==> config.mk <==
export PLATFORM = asap7
export DESIGN_NAME = fpu_normalize_round
export DESIGN_NICKNAME = d
export VERILOG_FILES = /design/src/rtl/fpu_normalize_round.sv
export SDC_FILE = /design/constraint.sdc
export NUM_CORES = 1
export LEC_CHECK = 0
export BUFFER_PORTS_ARGS = -buffer_cell BUFx2_ASAP7_75t_R
export CORE_MARGIN = 1.2
export CORE_UTILIZATION = 35
export CORNER = BC
export CTS_CLUSTER_SIZE = 25
export DETAILED_ROUTE_END_ITERATION = 8
export PLACE_DENSITY_LB_ADDON = 0.05
export SYNTH_ARGS = -nofsm -noshare
export SYNTH_HDL_FRONTEND = slang
export SYNTH_SLANG_ARGS = --single-unit
==> constraint.sdc <==
# times in ps, capacitances in fF
create_clock -name clk -period 740 [get_ports clk]
set_clock_uncertainty 20 [all_clocks]
set_input_delay 111 -clock clk [delete_from_list [all_inputs] [get_ports clk]]
set_output_delay 111 -clock clk [all_outputs]
set_load 10 [all_outputs]
==> src/rtl/fpu_normalize_round.sv <==
// Normalizes a 49-bit adder sum and rounds it to an IEEE-754 single-precision result.
// Latency: out_valid rises on the third rising edge counting the accepting edge (IDLE->NORM->ROUND->DONE).
// Backpressure: the result is held in DONE until out_ready; in_ready is low outside IDLE.
module fpu_normalize_round (
    input  logic        clk,
    input  logic        rst,
    input  logic        in_valid,
    output logic        in_ready,
    input  logic [48:0] in_sum,
    input  logic        in_sign,
    input  logic        in_eff_sub,
    input  logic        in_sticky,
    input  logic [9:0]  in_exp,
    input  logic [2:0]  in_rm,
    output logic        out_valid,
    input  logic        out_ready,
    output logic [31:0] out_result,
    output logic [4:0]  out_flags
);

    localparam logic [1:0] S_IDLE  = 2'd0;
    localparam logic [1:0] S_NORM  = 2'd1;
    localparam logic [1:0] S_ROUND = 2'd2;
    localparam logic [1:0] S_DONE  = 2'd3;

    localparam logic [2:0] RM_RTZ = 3'b001;
    localparam logic [2:0] RM_RDN = 3'b010;
    localparam logic [2:0] RM_RUP = 3'b011;
    localparam logic [2:0] RM_RMM = 3'b100;

    logic [1:0]         r_state;
    logic [48:0]        r_sum;
    logic               r_sign;
    logic               r_eff_sub;
    logic               r_sticky;
    logic [9:0]         r_exp;
    logic [2:0]         r_rm;
    logic [47:0]        r_norm;
    logic               r_nsticky;
    logic signed [10:0] r_e;
    logic [31:0]        r_result;
    logic [4:0]         r_flags;

    logic [5:0]         w_lz;
    logic [47:0]        w_norm;
    logic               w_nsticky;
    logic signed [10:0] w_e;

    logic               w_g;
    logic               w_r;
    logic               w_s;
    logic               w_nx;
    logic               w_inc;
    logic [24:0]        w_mant_inc;
    logic [22:0]        w_frac;
    logic signed [10:0] w_e_fin;
    logic [31:0]        w_result;
    logic [4:0]         w_flags;

    assign in_ready   = (r_state == S_IDLE) && !rst;
    assign out_valid  = (r_state == S_DONE);
    assign out_result = r_result;
    assign out_flags  = r_flags;

    // Leading-zero count from bit 47 and normalization shift of the captured sum
    always_comb begin
        w_lz = 6'd0;
        for (int i = 0; i <= 47; i++) begin
            if (r_sum[i]) w_lz = 6'(47 - i);
        end
        if (r_sum[48]) begin
            w_norm    = r_sum[48:1];
            w_nsticky = r_sticky | r_sum[0];
            w_e       = $signed({1'b0, r_exp}) + 11'sd1;
        end else begin
            w_norm    = r_sum[47:0] << w_lz;
            w_nsticky = r_sticky;
            w_e       = $signed({1'b0, r_exp}) - $signed({5'b0, w_lz});
        end
    end

    // Rounding decision, mantissa increment and special-case result selection
    always_comb begin
        w_g  = r_norm[23];
        w_r  = r_norm[22];
        w_s  = (|r_norm[21:0]) | r_nsticky;
        w_nx = w_g | w_r | w_s;
        case (r_rm)
            RM_RTZ:  w_inc = 1'b0;
            RM_RDN:  w_inc = r_sign & w_nx;
            RM_RUP:  w_inc = !r_sign & w_nx;
            RM_RMM:  w_inc = w_g;
            default: w_inc = w_g & (w_r | w_s | r_norm[24]);
        endcase
        w_mant_inc = {1'b0, r_norm[47:24]} + 25'(w_inc);
        // All-ones mantissa rolling over becomes 1.0 with the exponent bumped
        if (w_mant_inc[24]) begin
            w_frac  = 23'd0;
            w_e_fin = r_e + 11'sd1;
        end else begin
            w_frac  = w_mant_inc[22:0];
            w_e_fin = r_e;
        end

        if ((r_sum == 49'd0) && !r_sticky) begin
            // Exact zero: cancellation yields -0 only when rounding down
            w_result = {(r_eff_sub ? (r_rm == RM_RDN) : r_sign), 31'd0};
            w_flags  = 5'b00000;
        end else if ((r_sum == 49'd0) || (w_e_fin <= 11'sd0)) begin
            // Flush-to-zero
            w_result = {r_sign, 31'd0};
            w_flags  = 5'b00011;
        end else if (w_e_fin >= 11'sd255) begin
            w_flags = 5'b00101;
            case (r_rm)
                RM_RTZ:  w_result = {r_sign, 31'h7F7FFFFF};
                RM_RDN:  w_result = r_sign ? 32'hFF800000 : 32'h7F7FFFFF;
                RM_RUP:  w_result = r_sign ? 32'hFF7FFFFF : 32'h7F800000;
                default: w_result = {r_sign, 31'h7F800000};
            endcase
        end else begin
            w_result = {r_sign, w_e_fin[7:0], w_frac};
            w_flags  = {4'b0000, w_nx};
        end
    end

    // Control FSM: one operation in flight, four cycles per operation minimum
    always_ff @(posedge clk or posedge rst) begin
        if (rst) begin
            r_state <= S_IDLE;
        end else begin
            case (r_state)
                S_IDLE:  if (in_valid && in_ready) r_state <= S_NORM;
                S_NORM:  r_state <= S_ROUND;
                S_ROUND: r_state <= S_DONE;
                default: if (out_ready) r_state <= S_IDLE;
            endcase
        end
    end

    // Input capture on acceptance only; inputs are ignored otherwise
    always_ff @(posedge clk or posedge rst) begin
        if (rst) begin
            r_sum     <= 49'd0;
            r_sign    <= 1'b0;
            r_eff_sub <= 1'b0;
            r_sticky  <= 1'b0;
            r_exp     <= 10'd0;
            r_rm      <= 3'd0;
        end else if (in_valid && in_ready) begin
            r_sum     <= in_sum;
            r_sign    <= in_sign;
            r_eff_sub <= in_eff_sub;
            r_sticky  <= in_sticky;
            r_exp     <= in_exp;
            r_rm      <= in_rm;
        end
    end

    // Normalized mantissa, sticky and exponent registered in NORM
    always_ff @(posedge clk or posedge rst) begin
        if (rst) begin
            r_norm    <= 48'd0;
            r_nsticky <= 1'b0;
            r_e       <= 11'sd0;
        end else if (r_state == S_NORM) begin
            r_norm    <= w_norm;
            r_nsticky <= w_nsticky;
            r_e       <= w_e;
        end
    end

    // Result registered in ROUND and held stable through DONE
    always_ff @(posedge clk or posedge rst) begin
        if (rst) begin
            r_result <= 32'd0;
            r_flags  <= 5'd0;
        end else if (r_state == S_ROUND) begin
            r_result <= w_result;
            r_flags  <= w_flags;
        end
    end

endmodule

==> results.py, run 1 <==
metrics = {
    "finish": {
        "nNetsFinal": 1720,
        "post_route_cells_drive_above_1_share_pct": 30.0,
        "area_delta_synth_final_pct": 9.47,
        "fin_cells": 1834,
        "insertedDiodeCount": 0,
        "utilization_pct": 39.0,
    },
    "power_and_ir_drop": {
        "powerDensity_mw_per_mm2": 15500,
        "ir_drop_mv": 2.92,
        "power.leakage_nw": 117,
    },
    "yosys": {
        "synth_cell_types": 42,
        "yosys_most_used_dff": "DFFASRHQNx1",
        "synth_area_sq_um": 194,
        "synthSimpleGateAreaFrac_pct": 27.2,
        "synth_fa_ha_area_share_pct": 0.480,
        "seq_area_frac_synth_pct": 31.6,
        "postSynthCellCount": 1493,
        "synth_compound_area_share_pct": 31.3,
        "synthXorXnorAreaFrac_pct": 1.75,
        "synth_top_area_share_pct": 31.6,
        "synth_comb_area_leader": "compound AO/OA/AOI/OAI gates",
        "ys_ff_latch": 162,
        "async_reset_ff_share_pct": 100,
        "yosysTopAreaCell": "DFFASRHQNx1",
        "ys_top_cells_by_area": "DFFASRHQNx1 32%, OA21x2 7.2%, OR3x1 6.0%, AND3x1 5.8%, BUFx2 5.4%",
        "ys_warn_count": 1,
        "avgSynthCellArea_sq_um": 0.130,
    },
    "clock_network": {
        "cts.repair.resized": 0,
        "cts-buffers-inserted": 17,
        "worstSkewPairLatency_ps": 67,
        "ctsRootBufferMaster": "BUFx8",
        "clk_pin_slew_ps": 12,
        "cts_setup_buffers": 0,
        "cts_htree_levels": 4,
        "cts.sinks": 162,
        "clockBufferDepth": 2,
        "postCtsHoldBufs": 0,
        "tritoncts": "done",
    },
    "timing": {
        "timing.setup.tns_ps": 0,
        "slew_headroom_pct": 33.5,
        "post-route-period-util_pct": 78.0,
        "hold_violations": 0,
        "whs_ps": 18.5,
        "period_needed_ps": 577,
        "setup_viol": 0,
        "drv_slew": 0,
        "fmax_mhz": 1730,
        "worstMarginPinSlew_ps": 213,
        "rsz0062_at_grt": "no",
    },
    "floorplanning": {
        "die_w_microns": 26.0,
        "std_cell_rows": 86,
        "ios": 108,
        "dieArea_sq_um": 674,
        "core_area_sq_um": 545,
        "fp.dieH_microns": 26.0,
        "start_util_pct": 35.6,
    },
    "worst_hold_path": {
        "worstHoldPathCells": 1,
        "hold_start": "out_result[10]$_DFFE_PP0P_",
        "hp-class": "reg -> reg",
        "min_to": "out_result[10]$_DFFE_PP0P_",
    },
    "grt": {
        "grt_first_pass_wirelength_microns": 8230,
        "grt_overflow": 0,
        "grt_max_degree": 72,
        "grt_pass1_vias": 13309,
        "globalRouteTotalUtil_pct": 10.0,
    },
    "worst_setup_path": {
        "end_kind": "register",
        "cpPeakStageDelay_ps": 66,
        "worstPathRequired_ps": 764,
        "critPathLaunchType": "register",
        "worst_ep_arrival_time_ps": 601,
        "crit_fanout": 35,
        "rr_worst_depth": 18,
        "critPathMostFrequentCell": "OA211x2",
        "path_cells": "AND2x2, OA211x2, OA211x2, OA211x2, OA211x2, OA211x2, OA21x2, OA21x2, OA211x2, AOI211x1, FAx1, INVx1, FAx1, AOI221x1, AOI211x1, MAJx2, AO21x1, AOI221x1",
        "worstSetupPathType": "reg -> reg",
        "r2r_slack_ps": 163,
        "crit_slowest_cell": "DFFASRHQNx1",
        "worstReg2RegEnd": "r_e[7]$_DFFE_PP0P_",
        "r2r_start": "r_sum[0]$_DFFE_PP0P_",
    },
    "routing": {
        "via_count": 15105,
        "post_drt_wl_per_cell_microns": 3.07,
        "routed_wl_microns": 5640,
        "first_pass_iters": 4,
        "ant_nets": 0,
        "drt-initial-drc-count": 324,
        "viasPerCell": 8.24,
        "drc_errors": 0,
    },
    "run": {
        "drv_cap": 0,
    },
    "status": {
        "outcome": "completed",
    },
    "placement": {
        "gp_congestion": 0.591,
        "numPlacedInstances": 1802,
        "numPortBuffers": 105,
        "place_hpwl_microns": 4140,
    },
}
[metal layers]
layer	GRT usage, %	up-vias	wire [microns]
M5	2.12	0	121
M7	0	-	0
M6	0	0	0
M4	2.62	86	358
M3	19.9	696	2740
M1	-	5540	-
M2	24.1	8783	2410
[power by group]
group | internal (mW) | leakage [nW] | switching, mW
sequential | 0.568 | 19.6 | 0.268
combinational | 0.961 | 90.4 | 1.09
clock | 0.253 | 7.05 | 0.164
total | 1.78 | 117 | 1.52
[how the worst max path moves through the flow]
stage	start	endpoint	slack, ps	cells after the start
6_report	r_sum[0]$_DFFE_PP0P_	r_e[7]$_DFFE_PP0P_	163	18
5_1_grt	r_sum[0]$_DFFE_PP0P_	r_e[7]$_DFFE_PP0P_	149	18
4_1_cts	r_sum[0]$_DFFE_PP0P_	r_e[7]$_DFFE_PP0P_	168	18
3_5_place_dp	r_sum[0]$_DFFE_PP0P_	r_e[7]$_DFFE_PP0P_	179	18
3_3_place_gp	r_rm[0]$_DFFE_PP0P_	out_result[22]$_DFFE_PP0P_	179	14
2_1_floorplan	rst	in_ready	52	4
[state kept, by name (all words and copies together) (netlist names)]
name	count
r_state	2
r_nsticky	1
out_flags	3
out_result	32
r_sum	49
r_sticky	1
r_norm	48
r_eff_sub	1
r_e	11
r_exp	10
r_sign	1
r_rm	3
[cell usage in the layout, fill, tap and decap left out, types with 4 or more instances in the layout]
cell	instances
AND4x1	30
AND2x2	56
TIEHIx1	162
AOI211x1	17
XOR2x2	6
OR5x1	8
DFFASRHQNx1	162
AND3x1	128
INVx1	83
OA31x2	22
AO211x2	5
BUFx2	106
OR2x2	30
AO221x1	14
AND5x1	8
OR4x1	15
AO21x1	85
NOR2x1	22
AO32x1	21
OA211x2	52
NAND2x1	111
NOR3x1	18
OA21x2	137
NAND3x1	4
MAJx2	4
BUFx3	15
AO31x2	12
BUFx16f	16
OR3x1	133
OAI22x1	24
XNOR2x2	13
OAI21x1	39
AOI21x1	68
[logic make-up (layout without fill, tap and decap cells)]
family                     count (synthesis)  after routing
DFF                                      162            162
buffers and inverters                    231            238
and+or+nand+nor                          569            569
other                                      2            164
AOI/OAI and AO/OA                        502            502
adders and majority gates                  6              6
xor gates and xnor gates                  21             21
[Yosys cell counts (all sizes together), types with 15 or more instances]
| cell | number |
|---|---|
| DFFASRHQN | 162 |
| BUF | 147 |
| OA21 | 137 |
| OR3 | 135 |
| AND3 | 128 |
| NAND2 | 113 |
| AO21 | 85 |
| INV | 84 |
| AOI21 | 68 |
| AND2 | 56 |
| OA211 | 52 |
| OAI21 | 39 |
| OR2 | 31 |
| AND4 | 30 |
| OAI22 | 24 |
| NOR2 | 22 |
| OA31 | 22 |
| AO32 | 21 |
| NOR3 | 18 |
| AOI211 | 17 |
| OR4 | 15 |
| XNOR2 | 15 |
[final cells by class]
cell class / count / area, sq um
Multi-Input combinational cell: 1098 / 118
Inverter: 84 / 3.70
Clock buffer: 22 / 6.25
Tie cell: 164 / 7.17
Timing Repair Buffer: 122 / 9.37
Clock inverter: 10 / 1.65
Sequential cell: 162 / 61.4
Tap cell: 172 / 5.02
Fill cell: 2840 / 333
[metrics by stage]
step,instance area [sq um],worst slack (ps),total power [mW]
3_3_place_gp,204,179,2.88
2_1_floorplan,201,52.2,2.63
5_1_grt,213,149,3.42
6_report,213,163,3.30
3_5_place_dp,205,179,2.88
4_1_cts,213,168,3.30
[critical path, delay by kind of cell (launching register included)]
family | cells | cell delay, ps
DFF | 1 | 66
and+or+nand+nor | 1 | 29
adders and majority gates | 3 | 78
AOI/OAI and AO/OA | 13 | 326
buffers and inverters | 1 | 20
Note: power is estimated with default switching activity, not from simulation.
==> inputs of run 2 (changes only) <==
clock period = 500 ps   (was 740 ps; I/O delays follow)
==> results.py, run 2 (synthesis gave the netlist of run 1 again) <==
metrics = {
    "worst_setup_path": {
        "critPathTopFamily": "compound AO/OA/AOI/OAI gates",
        "crit_slowest_cell": "DFFASRHQNx1",
        "critPathMostFrequentCell": "OA211x2",
        "end_kind": "register",
        "rr_worst_depth": 16,
        "cpPeakStageDelay_ps": 52,
        "r2r_start": "r_sum[0]$_DFFE_PP0P_",
        "r2r_slack_ps": 8,
        "path_depth": 16,
        "critPathLaunchType": "register",
        "worstPathRequired_ps": 523,
        "crit_fanout": 34,
        "worstReg2RegEnd": "r_norm[41]$_DFFE_PP0P_",
        "worstSetupPathType": "reg -> reg",
        "worst_ep_arrival_time_ps": 516,
        "crit_end": "r_norm[41]$_DFFE_PP0P_",
        "cp-startpoint": "r_sum[0]$_DFFE_PP0P_",
        "path_buf_inv": 1,
        "path_cells": "AND2x2, OA211x2, OA211x2, OA211x2, OA211x2, OA211x2, OA21x2, OA21x2, BUFx3, OA21x2, OR3x1, OA211x2, OR3x1, OA211x2, AO32x1, AOI21x1",
    },
    "placement": {
        "numPlacedInstances": 1832,
        "numPortBuffers": 105,
        "gp_congestion": 0.599,
        "place_hpwl_microns": 4330,
        "dpl-instance-area_sq_um": 208,
    },
    "finish": {
        "post_route_cells_drive_above_1_share_pct": 34.3,
        "insertedDiodeCount": 0,
        "fin_cells": 1939,
        "multi_input_area_sq_um": 118,
        "stdcell_area_sq_um": 221,
        "regArea_sq_um": 61.4,
        "nNetsFinal": 1826,
        "area_delta_synth_final_pct": 13.6,
        "fillers": 2842,
        "largest_register_ffs": 49,
        "largest-register": "r_sum",
        "final_common_cell": "BUFx2",
        "final_cell_mix": "177 x BUFx2, 162 x DFFASRHQNx1, 162 x TIEHIx1",
    },
    "grt": {
        "grt_max_degree": 74,
        "grt_pass1_vias": 13570,
        "grt_first_pass_wirelength_microns": 8470,
        "globalRouteTotalUtil_pct": 10.3,
        "grt_overflow": 0,
    },
    "timing": {
        "slew_headroom_pct": 35.6,
        "worstMarginPinSlew_ps": 206,
        "post-route-period-util_pct": 98.4,
        "period_needed_ps": 492,
        "hold_violations": 0,
        "fmax_mhz": 2030,
        "drv_slew": 0,
        "setup_viol": 0,
        "timing.setup.tns_ps": 0,
        "rsz0062_at_grt": "no",
    },
    "routing": {
        "first_pass_iters": 4,
        "viasPerCell": 8.10,
        "drt-initial-drc-count": 414,
        "wl_m4_microns": 426,
        "post_drt_wl_per_cell_microns": 3.01,
        "dr_wl_m3_microns": 2900,
        "via_count": 15702,
        "routed_wl_microns": 5840,
        "ant_nets": 0,
        "drc_errors": 0,
        "wl_m2_microns": 2420,
    },
    "floorplanning": {
        "dieArea_sq_um": 674,
        "fp.dieH_microns": 26.0,
        "die_w_microns": 26.0,
        "core_area_sq_um": 545,
        "ios": 108,
        "std_cell_rows": 86,
        "start_util_pct": 35.6,
    },
    "power_and_ir_drop": {
        "power.leakage_nw": 124,
        "ir_drop_mv": 4.88,
        "powerDensity_mw_per_mm2": 22500,
    },
    "clock_network": {
        "cts.sinks": 162,
        "tritoncts": "done",
        "worstSkewPairLatency_ps": 71,
        "ctsRootBufferMaster": "BUFx8",
        "cts_htree_levels": 4,
        "clk_pin_slew_ps": 13,
        "clockBufferDepth": 2,
        "cts-buffers-inserted": 17,
    },
    "status": {
        "outcome": "completed",
    },
    "run": {
        "drv_cap": 0,
    },
    "worst_hold_path": {
        "hp-class": "in -> async",
    },
}
run 2: cell count changes in the layout (fill, tap and decap cells not counted), moves of 2 or more:
cell	before	now
BUFx6f	1	9
BUFx12	3	1
INVx4	2	0
BUFx2	106	177
CKINVDCx6p67	2	0
BUFx3	15	44
run 2: per-stage QoR:
step	total power [mW]	worst slack [ps]	util, %	hold slack [ps]
global placement	4.33	18.8	38.1	18.5
global route	5.12	0.705	40.4	4.08
CTS	4.94	0.722	39.9	0.118
finish	4.95	7.94	40.4	4.99
floorplan	3.89	-1.93	-	16.8
detailed placement	4.33	15.8	38.1	18.8
run 2: where the power goes:
part	internal, mW	switching, mW	leakage (nW)
sequential	0.840	0.346	19.6
clock	0.359	0.234	6.65
combinational	1.48	1.69	97.4
total	2.68	2.27	124
run 2: worst min path at each step:
stage                                             to  slack, ps  cells past startpoint
after CTS                       r_sum[1]$_DFFE_PP0P_        0.1                      3
after detailed placement  out_result[26]$_DFFE_PP0P_         19                      1
final                      out_result[8]$_DFFE_PP0P_          5                      2
after global placement    out_result[19]$_DFFE_PP0P_         18                      1
after global routing       out_result[8]$_DFFE_PP0P_          4                      2
after floorplan                r_norm[4]$_DFFE_PP0P_         17                      1
run 2: worst register-to-register path: stages (launching register included):
cell	delay [ps]
DFFASRHQNx1	52
AND2x2	24
OA211x2	22
OA211x2	22
OA211x2	22
OA211x2	22
OA211x2	22
OA21x2	19
OA21x2	19
BUFx3	26
OA21x2	59
OR3x1	25
OA211x2	30
OR3x1	21
OA211x2	28
AO32x1	25
AOI21x1	11
run 2: routing by layer:
metal / share of wire [%] / global-route usage, %
M2: 41 / 24.6
M3: 50 / 21.0
M4: 7.3 / 2.92
M5: 1.6 / 1.62
M6: 0 / 0
M7: 0.017 / 0
run 2: layout make-up:
class / instances / share of cell area (%)
Tie cell: 164 / 3.25
Clock inverter: 9 / 0.575
Timing Repair Buffer: 228 / 8.12
Tap cell: 172 / 2.27
Inverter: 84 / 1.68
Multi-Input combinational cell: 1098 / 53.5
Sequential cell: 162 / 27.8
Clock buffer: 22 / 2.74
run 2: what timing repair did:
item | in CTS | in global routing
hold buffers | 40 | 30
endpoints found under the hold margin | 33 | 30
endpoints found under the setup margin | 0 | 41
setup buffers | 0 | 6
resized for setup | 0 | 1
==> inputs of run 3 (changes only) <==
==> constraint.sdc (replaced) <==
# times in ps, capacitances in fF
create_clock -name clk -period 500 [get_ports clk]
set_clock_uncertainty 20 [all_clocks]
set_input_delay 25 -clock clk [delete_from_list [all_inputs] [get_ports clk]]
set_output_delay 25 -clock clk [all_outputs]
set_load 10 [all_outputs]
==> results.py, run 3 (synthesis gave the netlist of run 1 again) <==
metrics = {
    "grt": {
        "grt_max_degree": 76,
        "globalRouteTotalUtil_pct": 10.9,
        "grt_first_pass_wirelength_microns": 9020,
        "grt_overflow": 0,
        "grt_pass1_vias": 15309,
    },
    "floorplanning": {
        "std_cell_rows": 86,
        "dieArea_sq_um": 674,
        "ios": 108,
        "core_area_sq_um": 545,
        "start_util_pct": 35.6,
        "fp.dieH_microns": 26.0,
        "die_w_microns": 26.0,
    },
    "finish": {
        "multi_input_area_sq_um": 118,
        "regArea_sq_um": 61.4,
        "fillers": 2905,
        "final_cell_mix": "510 x BUFx2, 162 x DFFASRHQNx1, 162 x TIEHIx1",
        "largest_register_ffs": 49,
        "largest-register": "r_sum",
        "final_common_cell": "BUFx2",
        "area_delta_synth_final_pct": 26.7,
        "utilization_pct": 45.1,
        "insertedDiodeCount": 0,
        "post_route_cells_drive_above_1_share_pct": 44.8,
        "nNetsFinal": 2163,
    },
    "timing": {
        "slew_headroom_pct": 7.47,
        "drv_slew": 0,
        "setup_viol": 0,
        "rsz0062_at_grt": "no",
        "whs_ps": 3.14,
        "fmax_mhz": 2040,
        "worstMarginPinSlew_ps": 296,
        "hold_violations": 0,
        "post-route-period-util_pct": 98.0,
        "period_needed_ps": 490,
    },
    "clock_network": {
        "ctsRootBufferMaster": "BUFx8",
        "worstSkewPairLatency_ps": 77,
        "cts_htree_levels": 4,
        "tritoncts": "done",
        "clk_pin_slew_ps": 12,
        "cts.sinks": 162,
        "clockBufferDepth": 2,
        "cts-buffers-inserted": 17,
    },
    "worst_setup_path": {
        "worstSetupPathType": "reg -> reg",
        "worst_ep_arrival_time_ps": 512,
        "crit_fanout": 37,
        "rr_worst_depth": 15,
        "worstPathRequired_ps": 522,
        "end_kind": "register",
        "critPathLaunchType": "register",
    },
    "placement": {
        "place_hpwl_microns": 4370,
        "numPortBuffers": 105,
        "gp_congestion": 0.592,
    },
    "routing": {
        "wl_m4_microns": 372,
        "dr_wl_m3_microns": 3150,
        "viasPerCell": 7.59,
        "routed_wl_microns": 6200,
        "ant_nets": 0,
        "drc_errors": 0,
        "drt-initial-drc-count": 400,
        "first_pass_iters": 4,
        "via_count": 17278,
        "post_drt_wl_per_cell_microns": 2.72,
        "wl_m2_microns": 2530,
    },
    "power_and_ir_drop": {
        "powerDensity_mw_per_mm2": 21100,
        "ir_drop_mv": 4.89,
        "power.leakage_nw": 140,
    },
    "worst_hold_path": {
        "worstHoldPathCells": 7,
        "hp-class": "in -> reg",
    },
    "status": {
        "outcome": "completed",
    },
    "run": {
        "drv_cap": 0,
    },
}
## run 3: cell count changes in the layout (fill, tap and decap cells not counted)
cell,change
BUFx12,+1
INVx4,+3
BUFx3,+3
BUFx2,+333
INVx3,-2
BUFx8,+1
CKINVDCx6p67,+2
OR2x2,-1
INVx5,-2
BUFx6f,-1
OR2x6,+1
## run 3: report_power, final
part / internal (mW) / leakage (nW) / switching (mW)
Clock: 0.381 / 7.11 / 0.246
Combinational: 1.63 / 113 / 1.76
Sequential: 0.841 / 19.6 / 0.332
## run 3: worst paths after layout
kind / start / to / slack (ps)
worst max-delay path: r_sum[2]$_DFFE_PP0P_ / r_norm[34]$_DFFE_PP0P_ / 10
worst min-delay path: in_sum[20] / r_sum[20]$_DFFE_PP0P_ / 3
worst max register to register: r_sum[2]$_DFFE_PP0P_ / r_norm[34]$_DFFE_PP0P_ / 10
worst min register to register: out_result[18]$_DFFE_PP0P_ / out_result[18]$_DFFE_PP0P_ / 19
max in group asynchronous: rst / r_sum[2]$_DFFE_PP0P_ / 347
min in group asynchronous: rst / r_norm[8]$_DFFE_PP0P_ / 9
## run 3: cell type report
cell class | instances | area share [%]
multi-input combinational | 1098 | 48.0
sequential | 162 | 25.0
timing repair buffer | 565 | 17.3
tie | 164 | 2.91
clock buffer | 22 | 2.56
tap | 172 | 2.04
inverter | 84 | 1.50
clock inverter | 10 | 0.764
## run 3: what timing repair did
action	4_1_cts	5_1_grt
gates resized for setup	0	2
endpoints found under the hold margin	99	27
hold buffers	358	47
setup buffers	2	1
pin swaps	1	1
setup endpoints to repair	13	29
## run 3: critical path, stage by stage (launching register included)
cell and delay (ps):
DFFASRHQNx1 60, OA211x2 38, OA21x2 17, OA211x2 22
OAI21x1 9, AND5x1 31, OAI21x1 10, AO21x1 27
AND2x2 23, BUFx6f 18, OR3x1 45, AND3x1 19
OR3x1 21, OA211x2 26, AO221x1 26, OAI21x1 7
## run 3: through the flow
| step | worst slack [ps] | cell area (sq um) | std cells | TNS [ps] | power [mW] |
|---|---|---|---|---|---|
| global placement | 19.0 | 208 | 1837 | 0 | 4.34 |
| CTS | 7.85 | 242 | 2229 | 0 | 5.17 |
| finish | 10.1 | 246 | 2277 | 0 | 5.20 |
| detailed placement | 14.4 | 208 | 1837 | 0 | 4.34 |
| floorplan | -1.93 | 201 | 1655 | -19.3 | 3.89 |
| global route | 0.827 | 246 | 2277 | 0 | 5.37 |
## run 3: per-layer routing
layer / vias up / track usage [%]
M3: 821 / 22.8
M1: 6427 / -
M7: - / 0
M4: 104 / 2.41
M5: 2 / 2.14
M6: 0 / 0
M2: 9924 / 25.4
